===== config.mk =====
export PLATFORM = asap7
export DESIGN_NAME = debug_unit_receive
export DESIGN_NICKNAME = d
export VERILOG_FILES = /design/src/rtl/debug_unit_receive.sv
export SDC_FILE = /design/constraint.sdc
export NUM_CORES = 1
export LEC_CHECK = 0
export ABC_AREA = 1
export CAP_MARGIN = 20
export CORE_ASPECT_RATIO = 1.1
export CORE_MARGIN = 1
export CORE_UTILIZATION = 25
export CORNER = BC
export CTS_BUF_LIST = BUFx16f_ASAP7_75t_R
export CTS_CLUSTER_DIAMETER = 20
export CTS_CLUSTER_SIZE = 12
export DETAILED_ROUTE_END_ITERATION = 10
export DONT_BUFFER_PORTS = 1
export GPL_ROUTABILITY_DRIVEN = 0
export PLACE_DENSITY = 0.47
export SYNTH_ARGS = -nofsm -noshare
export SYNTH_HDL_FRONTEND = slang
export SYNTH_SLANG_ARGS = --single-unit
export TNS_END_PERCENT = 1

===== constraint.sdc =====
# times in ps, capacitances in fF
create_clock -name i_clock -period 210 [get_ports i_clock]
set_input_delay 10.5 -clock i_clock [delete_from_list [all_inputs] [get_ports i_clock]]
set_output_delay 10.5 -clock i_clock [all_outputs]
set_load 5 [all_outputs]

===== src/rtl/debug_unit_receive.sv =====
// ---------------------------------------------------------------------------
// debug_unit_receive
//   Host-to-MIPS half of the debug unit. Consumes bytes from the UART
//   receiver, decodes host commands, loads program words into instruction
//   memory and drives run/step control toward the pipeline.
//
//   Commands (first byte, decoded in IDLE):
//     'L' 0x4C  load program: <N> then N words, 4 bytes each, MSB first
//     'C' 0x43  run in continuous mode
//     'S' 0x53  run in step-by-step mode
//     'N' 0x4E  advance a single cycle (step mode only)
//
// Ports
//   i_clock            system clock
//   i_reset            synchronous, active-high reset
//   i_uart_rx_data     received byte, valid while i_uart_rx_done=1
//   i_uart_rx_done     1-cycle pulse: byte received
//   i_halt             pipeline reached HALT (level or pulse)
//   o_instr_mem_wr_en  1-cycle instruction memory write strobe
//   o_instr_mem_addr   word address of the write
//   o_instr_mem_data   assembled instruction word
//   o_execution_mode   0=continuous, 1=step-by-step
//   o_start            1-cycle pulse: release pipeline
//   o_step             1-cycle pulse: advance one cycle
//   o_running          program executing (set by start, cleared by halt)
//   o_program_loaded   a complete program is resident
//   o_cmd_error        1-cycle pulse: byte rejected
// ---------------------------------------------------------------------------
module debug_unit_receive #(
  parameter int NB_DATA  = 32,
  parameter int NB_BYTE  = 8,
  parameter int NB_ADDR  = 8,
  parameter int NB_STATE = 3
) (
  input  logic               i_clock,
  input  logic               i_reset,
  input  logic [NB_BYTE-1:0] i_uart_rx_data,
  input  logic               i_uart_rx_done,
  input  logic               i_halt,
  output logic               o_instr_mem_wr_en,
  output logic [NB_ADDR-1:0] o_instr_mem_addr,
  output logic [NB_DATA-1:0] o_instr_mem_data,
  output logic               o_execution_mode,
  output logic               o_start,
  output logic               o_step,
  output logic               o_running,
  output logic               o_program_loaded,
  output logic               o_cmd_error
);

  localparam int BYTES_PER_WORD = NB_DATA / NB_BYTE;
  localparam int NB_CNT         = (BYTES_PER_WORD > 1) ? $clog2(BYTES_PER_WORD) : 1;

  localparam logic [NB_BYTE-1:0] CMD_LOAD = NB_BYTE'('h4C);
  localparam logic [NB_BYTE-1:0] CMD_CONT = NB_BYTE'('h43);
  localparam logic [NB_BYTE-1:0] CMD_STEP_MODE = NB_BYTE'('h53);
  localparam logic [NB_BYTE-1:0] CMD_NEXT = NB_BYTE'('h4E);

  typedef enum logic [NB_STATE-1:0] {
    IDLE       = NB_STATE'(0),
    READ_COUNT = NB_STATE'(1),
    READ_BYTE  = NB_STATE'(2)
  } state_t;

  state_t              state_reg;
  logic [NB_ADDR-1:0]  word_idx_reg;
  logic [NB_ADDR-1:0]  word_count_reg;
  logic [NB_CNT-1:0]   byte_cnt_reg;
  logic [NB_DATA-1:0]  assembly_reg;

  logic [NB_DATA-1:0]  word_next;
  logic [NB_ADDR-1:0]  word_idx_next;
  logic                last_byte;
  logic                last_word;

  // Incoming byte lands in the low lane; earlier bytes move up, so after
  // BYTES_PER_WORD bytes the first one received sits in the MSB lane.
  always_comb begin
    word_next     = {assembly_reg[NB_DATA-NB_BYTE-1:0], i_uart_rx_data};
    word_idx_next = word_idx_reg + NB_ADDR'(1);
    last_byte     = (byte_cnt_reg == NB_CNT'(BYTES_PER_WORD - 1));
    last_word     = (word_idx_next == word_count_reg);
  end

  always_ff @(posedge i_clock) begin
    if (i_reset) begin
      state_reg         <= IDLE;
      word_idx_reg      <= '0;
      word_count_reg    <= '0;
      byte_cnt_reg      <= '0;
      assembly_reg      <= '0;
      o_instr_mem_wr_en <= 1'b0;
      o_instr_mem_addr  <= '0;
      o_instr_mem_data  <= '0;
      o_execution_mode  <= 1'b0;
      o_start           <= 1'b0;
      o_step            <= 1'b0;
      o_running         <= 1'b0;
      o_program_loaded  <= 1'b0;
      o_cmd_error       <= 1'b0;
    end else begin
      // Strobes are single-cycle unless re-asserted below.
      o_instr_mem_wr_en <= 1'b0;
      o_start           <= 1'b0;
      o_step            <= 1'b0;
      o_cmd_error       <= 1'b0;

      if (i_uart_rx_done) begin
        case (state_reg)
          IDLE: begin
            case (i_uart_rx_data)
              CMD_LOAD: begin
                // Overwriting memory under a live pipeline is refused.
                if (o_running) begin
                  o_cmd_error <= 1'b1;
                end else begin
                  o_program_loaded <= 1'b0;
                  word_idx_reg     <= '0;
                  state_reg        <= READ_COUNT;
                end
              end
              CMD_CONT, CMD_STEP_MODE: begin
                if (o_program_loaded && !o_running) begin
                  o_execution_mode <= (i_uart_rx_data == CMD_STEP_MODE);
                  o_start          <= 1'b1;
                  o_running        <= 1'b1;
                end else begin
                  o_cmd_error <= 1'b1;
                end
              end
              CMD_NEXT: begin
                // A halt arriving together with the step wins: the step is
                // dropped without flagging an error.
                if (!i_halt) begin
                  if (o_running && o_execution_mode) begin
                    o_step <= 1'b1;
                  end else begin
                    o_cmd_error <= 1'b1;
                  end
                end
              end
              default: o_cmd_error <= 1'b1;
            endcase
          end

          READ_COUNT: begin
            word_count_reg <= NB_ADDR'(i_uart_rx_data);
            byte_cnt_reg   <= '0;
            if (i_uart_rx_data == '0) begin
              o_program_loaded <= 1'b1;
              state_reg        <= IDLE;
            end else begin
              state_reg <= READ_BYTE;
            end
          end

          READ_BYTE: begin
            assembly_reg <= word_next;
            if (last_byte) begin
              o_instr_mem_wr_en <= 1'b1;
              o_instr_mem_addr  <= word_idx_reg;
              o_instr_mem_data  <= word_next;
              word_idx_reg      <= word_idx_next;
              byte_cnt_reg      <= '0;
              if (last_word) begin
                o_program_loaded <= 1'b1;
                state_reg        <= IDLE;
              end
            end else begin
              byte_cnt_reg <= byte_cnt_reg + NB_CNT'(1);
            end
          end

          default: state_reg <= IDLE;
        endcase
      end

      // Halt overrides any run request seen in the same cycle.
      if (i_halt) begin
        o_running <= 1'b0;
      end
    end
  end

endmodule


==> results by group, run 1 <==
Power
  – NetSw: 330.8 uW
  – PwrDens: 19560 nW/um^2
  – Sequential Power Share: 45.1%
  – Leakage: 53.70 nW
  – Switching Fraction: 22.70%
  – Int Pwr: 1.126 mW
  – Comb power frac: 3.2%
  – Total power: 1.457 mW
  – VDD IR max: 0.006617 V
  – Clk network pwr share: 51.7%

Die
  – Full die area: 317.9 um^2
  – Core area: 247.2 um^2
  – Starting density of the core: 25.33%
  – Die Ht: 18.60 um
  – Die span in x: 17.09 um
  – IO Pins: 59
  – FP Rows: 61

CTS
  – CTS tree: done
  – CTS sink count: 91
  – CTS HTree Levels: 3
  – Total CTS buffers: 9
  – Hold Buf Count CTS: 45
  – Reg clk slew, reported paths: 11 ps
  – Worst-skew pair later-pin latency: 39 ps
  – Clk buf depth: 2
  – Root buffer cell: BUFx16f

Layout
  – Largest register FFs: 32
  – ANT cells: 0
  – Area growth syn-to-layout: 18.98%
  – Share of cells above drive strength 1: 40.95%
  – Final #Nets: 576
  – Final instance area: 74.50 um^2

Routing
  – Routed vias: 4291
  – Via-per-instance ratio: 6.210
  – Post-route ant nets: 0
  – DR WL/cell: 2.014 um
  – Iter 0 DRT Violations: 76
  – Drt drc: 0
  – Pre-Repair DR Iteration Count: 3
  – Routed WL: 1.392 mm

STA
  – Fin crit share: 105.1%
  – Final-report hold violation count: 6
  – Setup Skew: 3.510 ps
  – Fin. max-slew vios: 0
  – Clock period minus worst slack: 220.7 ps
  – Highest clock rate: 4532 MHz
  – PnR worst setup slack: -10.65 ps
  – Worst hold slack: -26.90 ps
  – Final setup viols: 7
  – Slew @ Worst Pin: 84.99 ps
  – RSZ-0062 raised after global routing: true
  – Setup TNS: -36.45 ps
  – Relative slew slack: 73.44%

Critical path
  – Reg2Reg Depth: 11
  – R2R Path Start: word_idx_reg[0]
  – Worst EP arrival: 249 ps
  – FF-to-FF End: state_reg[1]
  – CP Launch Type: flop
  – Reg2Reg Setup Slack: -11 ps
  – CP required: 238 ps
  – CP endpoint kind: flop
  – CP Class: reg -> reg
  – Largest fanout on the critical path: 3
  – Crit-path max cell delay: 46 ps
  – CP max stage cell: DFFHQNx1
  – Worst-path cell chain: BUFx3 > XOR2x2 > XOR2x2 > NOR2x1 > NAND2x1 > NOR2x1 > INVx1 > NOR3x1 > OAI21x1 > OAI21x1 > AOI21x1

Synth
  – Synth Instances: 504
  – Unique masters post-synth: 29
  – Synth async-reset ratio: 0%
  – Post-Synthesis Net Count: 516
  – Most common cell in the synthesized netlist: INVx1
  – Post-Syn Area: 62.62 um^2
  – Cell taking the most area after synthesis: DFFHQNx1
  – Yosys reg bits: 91
  – Yosys top cell area share: 42.37%
  – Main synth FF type: DFFHQNx1
  – Synth top area cells: DFFHQNx1 42%, OA21x2 16%, INVx1 7.5%
  – Post-synthesis sequential area ratio: 42.37%
  – Synth Area per Inst: 0.1242 um^2
  – Commonest cells post-synth: 107 x INVx1, 98 x OA21x2, 91 x DFFHQNx1, 27 x NAND2x1, 25 x BUFx2
  – YS warnings: 1

Outcome
  – Outcome: finished with violations
  – Failing checks: negative hold slack, negative setup slack

Placement
  – # port buffers: 0
  – Hpwl dp: 971.2 um
  – DP Area: 67.01 um^2

GRT
  – Global-route usage over all layers: 5.443%
  – Total gr overflow: 0
  – Wire length of the first global-routing pass: 2.109 mm
  – Vias in the first global route: 4032
  – Largest net degree at the start of global routing: 29

Min path
  – Min-delay worst type: in -> reg
  – Hold Path End: o_program_loaded
  – Min-delay src: i_reset
  – Cells on Worst Hold Path: 1

Run
  – MaxCap Viol Count: 0
[power by group through the flow]
stage	registers, mW	clock network (mW)	logic (mW)
2_1_floorplan	0.677	0	0.0316
3_3_place_gp	0.677	0	0.0319
3_5_place_dp	0.677	0	0.0320
4_1_cts	0.658	0.760	0.0469
5_1_grt	0.657	0.778	0.0491
6_report	0.658	0.753	0.0464
[final cells by class]
type | count | area, um^2
Fill cell | 1132 | 172.7
Multi-Input combinational cell | 274 | 29.03
Sequential cell | 91 | 26.55
Timing Repair Buffer | 77 | 6.430
Inverter | 111 | 4.972
Tap cell | 122 | 3.558
Clock buffer | 10 | 3.208
Clock inverter | 6 | 0.7582
[cell families (layout without fill, tap and decap cells)]
group                  count (synthesis)  in the layout  synth area share, %
AO/OA/AOI/OAI                        165            165                27.66
XOR/XNOR                              11             11                2.817
flip-flops                            91             91                42.37
buffers and inverters                139            204                11.36
AND/OR/NAND/NOR                       98             98                15.79
[per-stage QoR]
step	setup WS (ps)	utilization [%]	hold WS (ps)	std cells
6_report	-10.65	30.13	-26.90	691
5_1_grt	-17.78	30.13	-28.51	691
4_1_cts	-9.889	30.13	-31.22	691
3_5_place_dp	-14.97	27.10	6.684	628
3_3_place_gp	-9.834	27.10	6.782	628
2_1_floorplan	-14.74	-	6.308	504
[per-layer routing]
layer	GRT usage [%]	vias up	wire length (um)	part of all wire [%]
M7	0	-	0	0
M6	0	0	0	0
M5	1.851	0	41	2.9
M4	2.010	43	113	8.1
M3	10.87	160	675	48
M2	11.88	2360	561	40
M1	-	1728	-	-
[critical path: cells and delay by family (launching register included)]
family,cells,cell delay [ps]
xor+xnor,2,49
flops,1,46
simple gates,4,44
compound gates,3,39
buf+inv,2,31
[cell usage in the layout, fill, tap and decap left out, drive strengths merged, types with 2 or more instances in the layout]
cell	n
INV	116
OA21	98
DFFHQN	91
BUF	87
NAND2	31
AO21	23
AND3	22
NOR2	21
AOI21	16
OAI21	14
OA211	11
XOR2	10
NAND3	7
AND2	4
OR4	4
NOR3	3
AOI211	3
OR5	2
AND5	2
[worst max-delay path by stage]
stage	endpoint	slack, ps	startpoint	cells after the start
CTS	state_reg[1]	-10	word_idx_reg[0]	12
finish	state_reg[1]	-11	word_idx_reg[0]	11
detailed placement	state_reg[1]	-15	word_idx_reg[2]	12
global placement	o_program_loaded	-10	word_idx_reg[1]	11
global route	o_program_loaded	-18	word_idx_reg[1]	12
floorplan	o_program_loaded	-15	word_idx_reg[3]	11
[repair_timing]
item / CTS / global route
setup buffers: 2 / 0
endpoints found under the hold margin: 41 / 6
cloned: 0 / 0
setup endpoints to repair: 3 / 17
pin swaps: 8 / 9
resized for setup: 2 / 1
Power figures use the tool's default switching activity.
==> run 2, diff against run 1 <==
Clock period 210 ps to 199 ps, I/O delays scaled along.
==> run 2 against run 1 <==
  * The run ends with negative setup slack unresolved
  * Count of clock-buffer cells in the layout down 1
  * Critical path depth unchanged
  * Fmax up 1.0%
  * Final cell count up 0.72%
  * Global-route usage up 0.10 points
  * Die area unchanged
  * Sequential share of layout area down 0.051 points
  * Worst hold slack better by 28 ps
==> results by group, run 2 (same netlist as run 1, synthesis figures left out) <==
Power
  – Sequential Power Share: 47.4% (+2.3 points)
  – Int Pwr: 1.141 mW (+1.3%)
  – Switching Fraction: 22.22% (-0.48 points)
  – Comb power frac: 3.6% (+0.4 points)
  – Leakage: 54.28 nW (+1.1%)
  – Total power: 1.467 mW (+0.66%)
  – NetSw: 325.9 uW (-1.5%)
  – Clk network pwr share: 49.0% (-2.7 points)
  – PwrDens: 19640 nW/um^2 (+0.40%)
  – VDD IR max: 0.006038 V (-8.8%)

STA
  – Highest clock rate: 4577 MHz (+1.0%)
  – PnR worst setup slack: -19.47 ps (-8.813 ps)
  – Final-report hold violation count: 0 (-6)
  – Worst hold slack: 1.393 ps (+28.29 ps)
  – RSZ-0062 raised after global routing: true
  – Final setup viols: 3 (-4)
  – Setup Skew: 3.040 ps (-0.4707 ps)
  – Relative slew slack: 75.04% (+1.6 points)
  – Fin. max-slew vios: 0 (unchanged)
  – Slew @ Worst Pin: 79.87 ps (-5.128 ps)
  – Fin crit share: 109.8% (+4.7 points)
  – Clock period minus worst slack: 218.5 ps (-2.187 ps)

Routing
  – Drt drc: 0 (unchanged)
  – Routed WL: 1.409 mm (+1.2%)
  – Post-route ant nets: 0 (unchanged)
  – Via-per-instance ratio: 6.111 (-1.6%)
  – Routed vias: 4253 (-0.89%)
  – Pre-Repair DR Iteration Count: 2 (-1)
  – Iter 0 DRT Violations: 99 (+30%)
  – DR WL/cell: 2.024 um (+0.49%)

Critical path
  – Worst-path cell chain: BUFx6f > XOR2x2 > XOR2x2 > NOR2x1 > NAND2x1 > NOR2x1 > INVx1 > NOR3x1 > OAI21x1 > OAI21x1 > AOI21x1
  – Largest fanout on the critical path: 3 (unchanged)
  – CP required: 227 ps (-11 ps)
  – Top Family by Delay on Critical Path: flip-flops
  – R2R Path Start: word_idx_reg[1]
  – Reg2Reg Depth: 11 (unchanged)
  – Worst Path Buf+Inv: 2 (unchanged)
  – CP endpoint kind: flop
  – Reg2Reg Setup Slack: -19 ps (-9 ps)
  – Worst EP arrival: 247 ps (-2 ps)
  – Crit-path max cell delay: 49 ps (+3 ps)
  – FF-to-FF End: state_reg[0]
  – CP max stage cell: DFFHQNx2
  – CP Class: reg -> reg
  – CP Launch Type: flop

Layout
  – Area growth syn-to-layout: 19.28%
  – Final #Nets: 583 (+1.2%)
  – Largest register FFs: 32 (unchanged)
  – FF/Latch Area: 26.58 um^2 (+0.11%)
  – Fillcell total: 1174 (+3.7%)
  – ANT cells: 0 (unchanged)
  – Most common cell after layout, fill and taps aside: INVx1
  – Most frequent cells in the layout: 104 x INVx1, 98 x OA21x2, 88 x DFFHQNx1
  – Share of cells above drive strength 1: 42.16% (+1.2 points)
  – Multi-input logic area: 29.09 um^2 (+0.20%)

Placement
  – # port buffers: 0 (unchanged)
  – Hpwl dp: 969.2 um (-0.21%)

Die
  – Die span in x: 17.09 um (unchanged)
  – Die Ht: 18.60 um (unchanged)
  – Starting density of the core: 25.33% (unchanged)
  – Core area: 247.2 um^2 (unchanged)
  – Full die area: 317.9 um^2 (unchanged)
  – FP Rows: 61 (unchanged)
  – IO Pins: 59 (unchanged)

GRT
  – Largest net degree at the start of global routing: 29 (unchanged)
  – Global-route usage over all layers: 5.544% (+0.10 points)
  – Vias in the first global route: 4016 (-0.40%)
  – Total gr overflow: 0 (unchanged)
  – Wire length of the first global-routing pass: 2.154 mm (+2.1%)

CTS
  – Reg clk slew, reported paths: 10 ps (-2 ps)
  – Root buffer cell: BUFx16f
  – CTS tree: done
  – Clk buf depth: 2 (unchanged)
  – CTS HTree Levels: 3 (unchanged)
  – Worst-skew pair later-pin latency: 38 ps (about the same)
  – Total CTS buffers: 9 (unchanged)
  – CTS sink count: 91 (unchanged)

Run
  – MaxCap Viol Count: 0 (unchanged)

Min path
  – Min-delay worst type: in -> reg
  – Min-delay src: i_reset
  – Hold Path End: assembly_reg[22]
  – Cells on Worst Hold Path: 4 (+3)

Outcome
  – Failing checks: negative setup slack
  – Outcome: finished with violations
[run 2: cell count changes in the layout (fill, tap and decap cells not counted), sizes merged]
cell / delta
BUF: +6
CKINVDC: -1
[run 2: how the worst max path moves through the flow]
stage | start | end | depth (start not counted)
after floorplan | word_idx_reg[3] | o_program_loaded | 11
after global placement | word_idx_reg[1] | o_program_loaded | 11
after detailed placement | word_idx_reg[2] | state_reg[0] | 12
after CTS | word_idx_reg[1] | state_reg[0] | 11
after global routing | word_idx_reg[1] | state_reg[0] | 11
final | word_idx_reg[1] | state_reg[0] | 11
[run 2: timing repair]
item | in CTS | in global routing
pin swaps | 4 | 0
setup buffers | 1 | 0
gates resized for setup | 5 | 3
setup endpoints to repair | 3 | 28
hold endpoints to repair | 41 | 4
hold buffers | 46 | 2
[run 2: worst min-delay path, stage by stage]
cell,delay [ps]
AO21x1,10
BUFx2,12
BUFx2,12
AOI21x1,5
[run 2: final cells by class]
class                      instances  share of cell area, %
timing repair buffer              84                  9.643
multi-input combinational        274                  38.94
clock buffer                       9                  3.865
tap                              122                  4.763
sequential                        91                  35.58
inverter                         111                  6.676
clock inverter                     5                 0.5270
[run 2: per-stage QoR]
stage	worst slack [ps]	TNS, ps	std cells	instance area [um^2]	utilization [%]
6_report	-19.47	-56.60	696	74.69	30.21
5_1_grt	-28.23	-90.11	696	74.69	30.21
4_1_cts	-18.38	-54.40	694	74.49	30.13
3_5_place_dp	-26.44	-78.04	633	67.62	27.35
3_3_place_gp	-20.31	-59.91	633	67.62	27.35
2_1_floorplan	-25.74	-200.7	504	62.69	-
[run 2: per-layer routing]
metal | vias to the layer above | global-route usage, % | wire, um
M2 | 2305 | 11.97 | 563
M4 | 44 | 2.299 | 123
M6 | 0 | 0 | 0
M1 | 1740 | - | -
M7 | - | 0 | 0
M5 | 2 | 1.558 | 36
M3 | 162 | 11.23 | 686
[run 2: power by group through the flow]
stage / Clock [mW] / Sequential (mW) / Combinational, mW
floorplan: 0 / 0.714 / 0.0334
global placement: 0 / 0.714 / 0.0341
detailed placement: 0 / 0.714 / 0.0340
CTS: 0.729 / 0.696 / 0.0519
global route: 0.749 / 0.694 / 0.0564
finish: 0.718 / 0.695 / 0.0534
==> run 3, diff against run 2 <==
Settings changed: CORE_ASPECT_RATIO 1.1 to 1.2.
==> run 3 against run 2 <==
  * The flow finishes with violations (negative hold slack, negative setup slack)
  * Sequential cell count stayed put
  * Critical path depth grew 1
  * Count of clock-buffer cells in the layout up 2
  * Clock skew rose by 0.89 ps
  * Critical path type unchanged
==> results by group, run 3 (same netlist as run 1, synthesis figures left out) <==
Routing
  – Via-per-instance ratio: 6.041 (-1.1%)
  – Post-route ant nets: 0 (unchanged)
  – Routed WL: 1.368 mm (-2.9%)
  – Drt drc: 0 (unchanged)
  – Routed vias: 4241 (-0.28%)
  – Pre-Repair DR Iteration Count: 4 (+2)
  – DR WL/cell: 1.949 um (-3.7%)
  – Iter 0 DRT Violations: 75 (-24%)

GRT
  – Total gr overflow: 0 (unchanged)
  – Wire length of the first global-routing pass: 2.148 mm (-0.28%)
  – Largest net degree at the start of global routing: 41 (+41%)
  – M4 track demand over resource: 1.627% (-0.67 points)
  – Global-route usage over all layers: 5.451% (-0.093 points)
  – Vias in the first global route: 4123 (+2.7%)
  – GR peak layer: M2
  – GR Util M3: 11.45% (+0.22 points)
  – GR Util M2: 11.75% (-0.22 points)

CTS
  – CTS sink count: 91 (unchanged)
  – Clk buf depth: 2 (unchanged)
  – Total CTS buffers: 9 (unchanged)
  – CTS HTree Levels: 3 (unchanged)
  – Hold Buf Count CTS: 46 (unchanged)
  – Worst-skew pair later-pin latency: 39 ps (about the same)
  – CTS tree: done
  – Reg clk slew, reported paths: 10 ps (about the same)
  – Root buffer cell: BUFx16f

Critical path
  – Largest fanout on the critical path: 6 (+3)
  – CP Class: reg -> reg
  – Worst-path cell chain: NOR2x2 > NAND2x2 > BUFx6f > OAI21x1 > INVx1 > OAI21x1 > NAND2x1 > NAND2x1 > NOR3x1 > OAI21x1 > OAI21x1 > AOI21x1
  – CP Launch Type: flop
  – CP max stage cell: DFFHQNx2
  – Top Family by Delay on Critical Path: simple AND/OR/NAND/NOR gates
  – CP most frequent cell: OAI21x1
  – Crit-path max cell delay: 49 ps (about the same)
  – CP endpoint kind: flop
  – CP required: 227 ps (about the same)
  – Worst EP arrival: 246 ps (about the same)
  – Worst Path Buf+Inv: 2 (unchanged)

Placement
  – Hpwl dp: 980.3 um (+1.1%)
  – # port buffers: 0 (unchanged)
  – Placed cell count: 639 (+0.95%)
  – DP Worst Slack: -21.97 ps (+4.466 ps)

Layout
  – FF/Latch Area: 26.55 um^2 (-0.11%)
  – Final #Nets: 584 (+0.17%)
  – Fillcell total: 1188 (+1.2%)
  – Multi-input logic area: 29.03 um^2 (-0.20%)
  – Final Non-Filler Cells: 702 (+0.86%)
  – Core Util, Final: 30.76% (+0.55 points)
  – Most frequent cells in the layout: 107 x INVx1, 98 x OA21x2, 90 x DFFHQNx1
  – Area growth syn-to-layout: 20.47%
  – Most common cell after layout, fill and taps aside: INVx1
  – Largest register FFs: 32 (unchanged)
  – Share of cells above drive strength 1: 41.32% (-0.84 points)
  – ANT cells: 0 (unchanged)

Die
  – Starting density of the core: 25.53% (+0.21 points)
  – Die span in x: 16.45 um (-3.8%)
  – Die Ht: 19.34 um (+4.0%)
  – Core area: 245.3 um^2 (-0.81%)
  – Full die area: 318.0 um^2 (about the same)
  – IO Pins: 59 (unchanged)
  – FP Rows: 63 (+3.3%)

STA
  – PnR worst setup slack: -19.67 ps (-0.2022 ps)
  – Worst hold slack: -26.71 ps (-28.10 ps)
  – Final-report hold violation count: 9 (+9)
  – Setup Skew: 3.925 ps (+0.8852 ps)
  – Highest clock rate: 4573 MHz (about the same)
  – Clock period minus worst slack: 218.7 ps (+0.2022 ps)
  – Relative slew slack: 75.71% (+0.67 points)
  – Slew @ Worst Pin: 77.72 ps (-2.148 ps)
  – Fin. max-slew vios: 0 (unchanged)
  – Fin crit share: 109.9% (about the same)
  – Final setup viols: 11 (+8)
  – Setup TNS: -99.71 ps (-43.11 ps)
  – RSZ-0062 raised after global routing: true

Min path
  – Min-delay worst type: in -> reg

Power
  – VDD IR max: 0.007858 V (+30%)
  – Leakage: 55.01 nW (+1.3%)
  – PwrDens: 20800 nW/um^2 (+5.9%)

Outcome
  – Outcome: finished with violations
  – Failing checks: negative hold slack, negative setup slack

Run
  – MaxCap Viol Count: 0 (unchanged)
-- run 3: per-layer routing --
| layer | vias up | wire length (um) |
|---|---|---|
| M1 | 1743 | - |
| M5 | 0 | 41 |
| M3 | 153 | 689 |
| M7 | - | 0 |
| M2 | 2305 | 548 |
| M4 | 40 | 88 |
| M6 | 0 | 0 |
-- run 3: report_power, final --
part	leakage (nW)	internal [mW]	switching, mW
clock	3.85	0.514	0.308
combinational	36.1	0.0230	0.0299
sequential	15.1	0.694	0.000666
total	55.0	1.23	0.339
-- run 3: stage by stage --
stage / area, um^2 / total power [mW]
after floorplan: 62.69 / 0.7474
after global placement: 67.91 / 0.7483
after detailed placement: 67.91 / 0.7485
after CTS: 75.44 / 1.579
after global routing: 75.44 / 1.601
final: 75.44 / 1.569
-- run 3: path summary, 6_finish.rpt --
kind                 endpoint  cells past startpoint             start  slack, ps
max              state_reg[1]                     12   word_idx_reg[1]        -20
min              state_reg[0]                      1           i_reset        -27
max reg2reg      state_reg[1]                     12   word_idx_reg[1]        -20
min reg2reg  assembly_reg[22]                      1  assembly_reg[22]         36
-- run 3: cell type report --
class	instances	area share [%]
clock buffer	11	4.677
clock inverter	4	0.4639
sequential	91	35.20
timing repair buffer	85	9.741
tap	126	4.871
multi-input combinational	274	38.48
inverter	111	6.571
-- run 3: repair_timing --
item / CTS / global route
hold endpoints to repair: 41 / 9
pin swaps: 6 / 8
gates resized for setup: 2 / 0
setup buffers: 2 / 0
endpoints found under the setup margin: 11 / 24
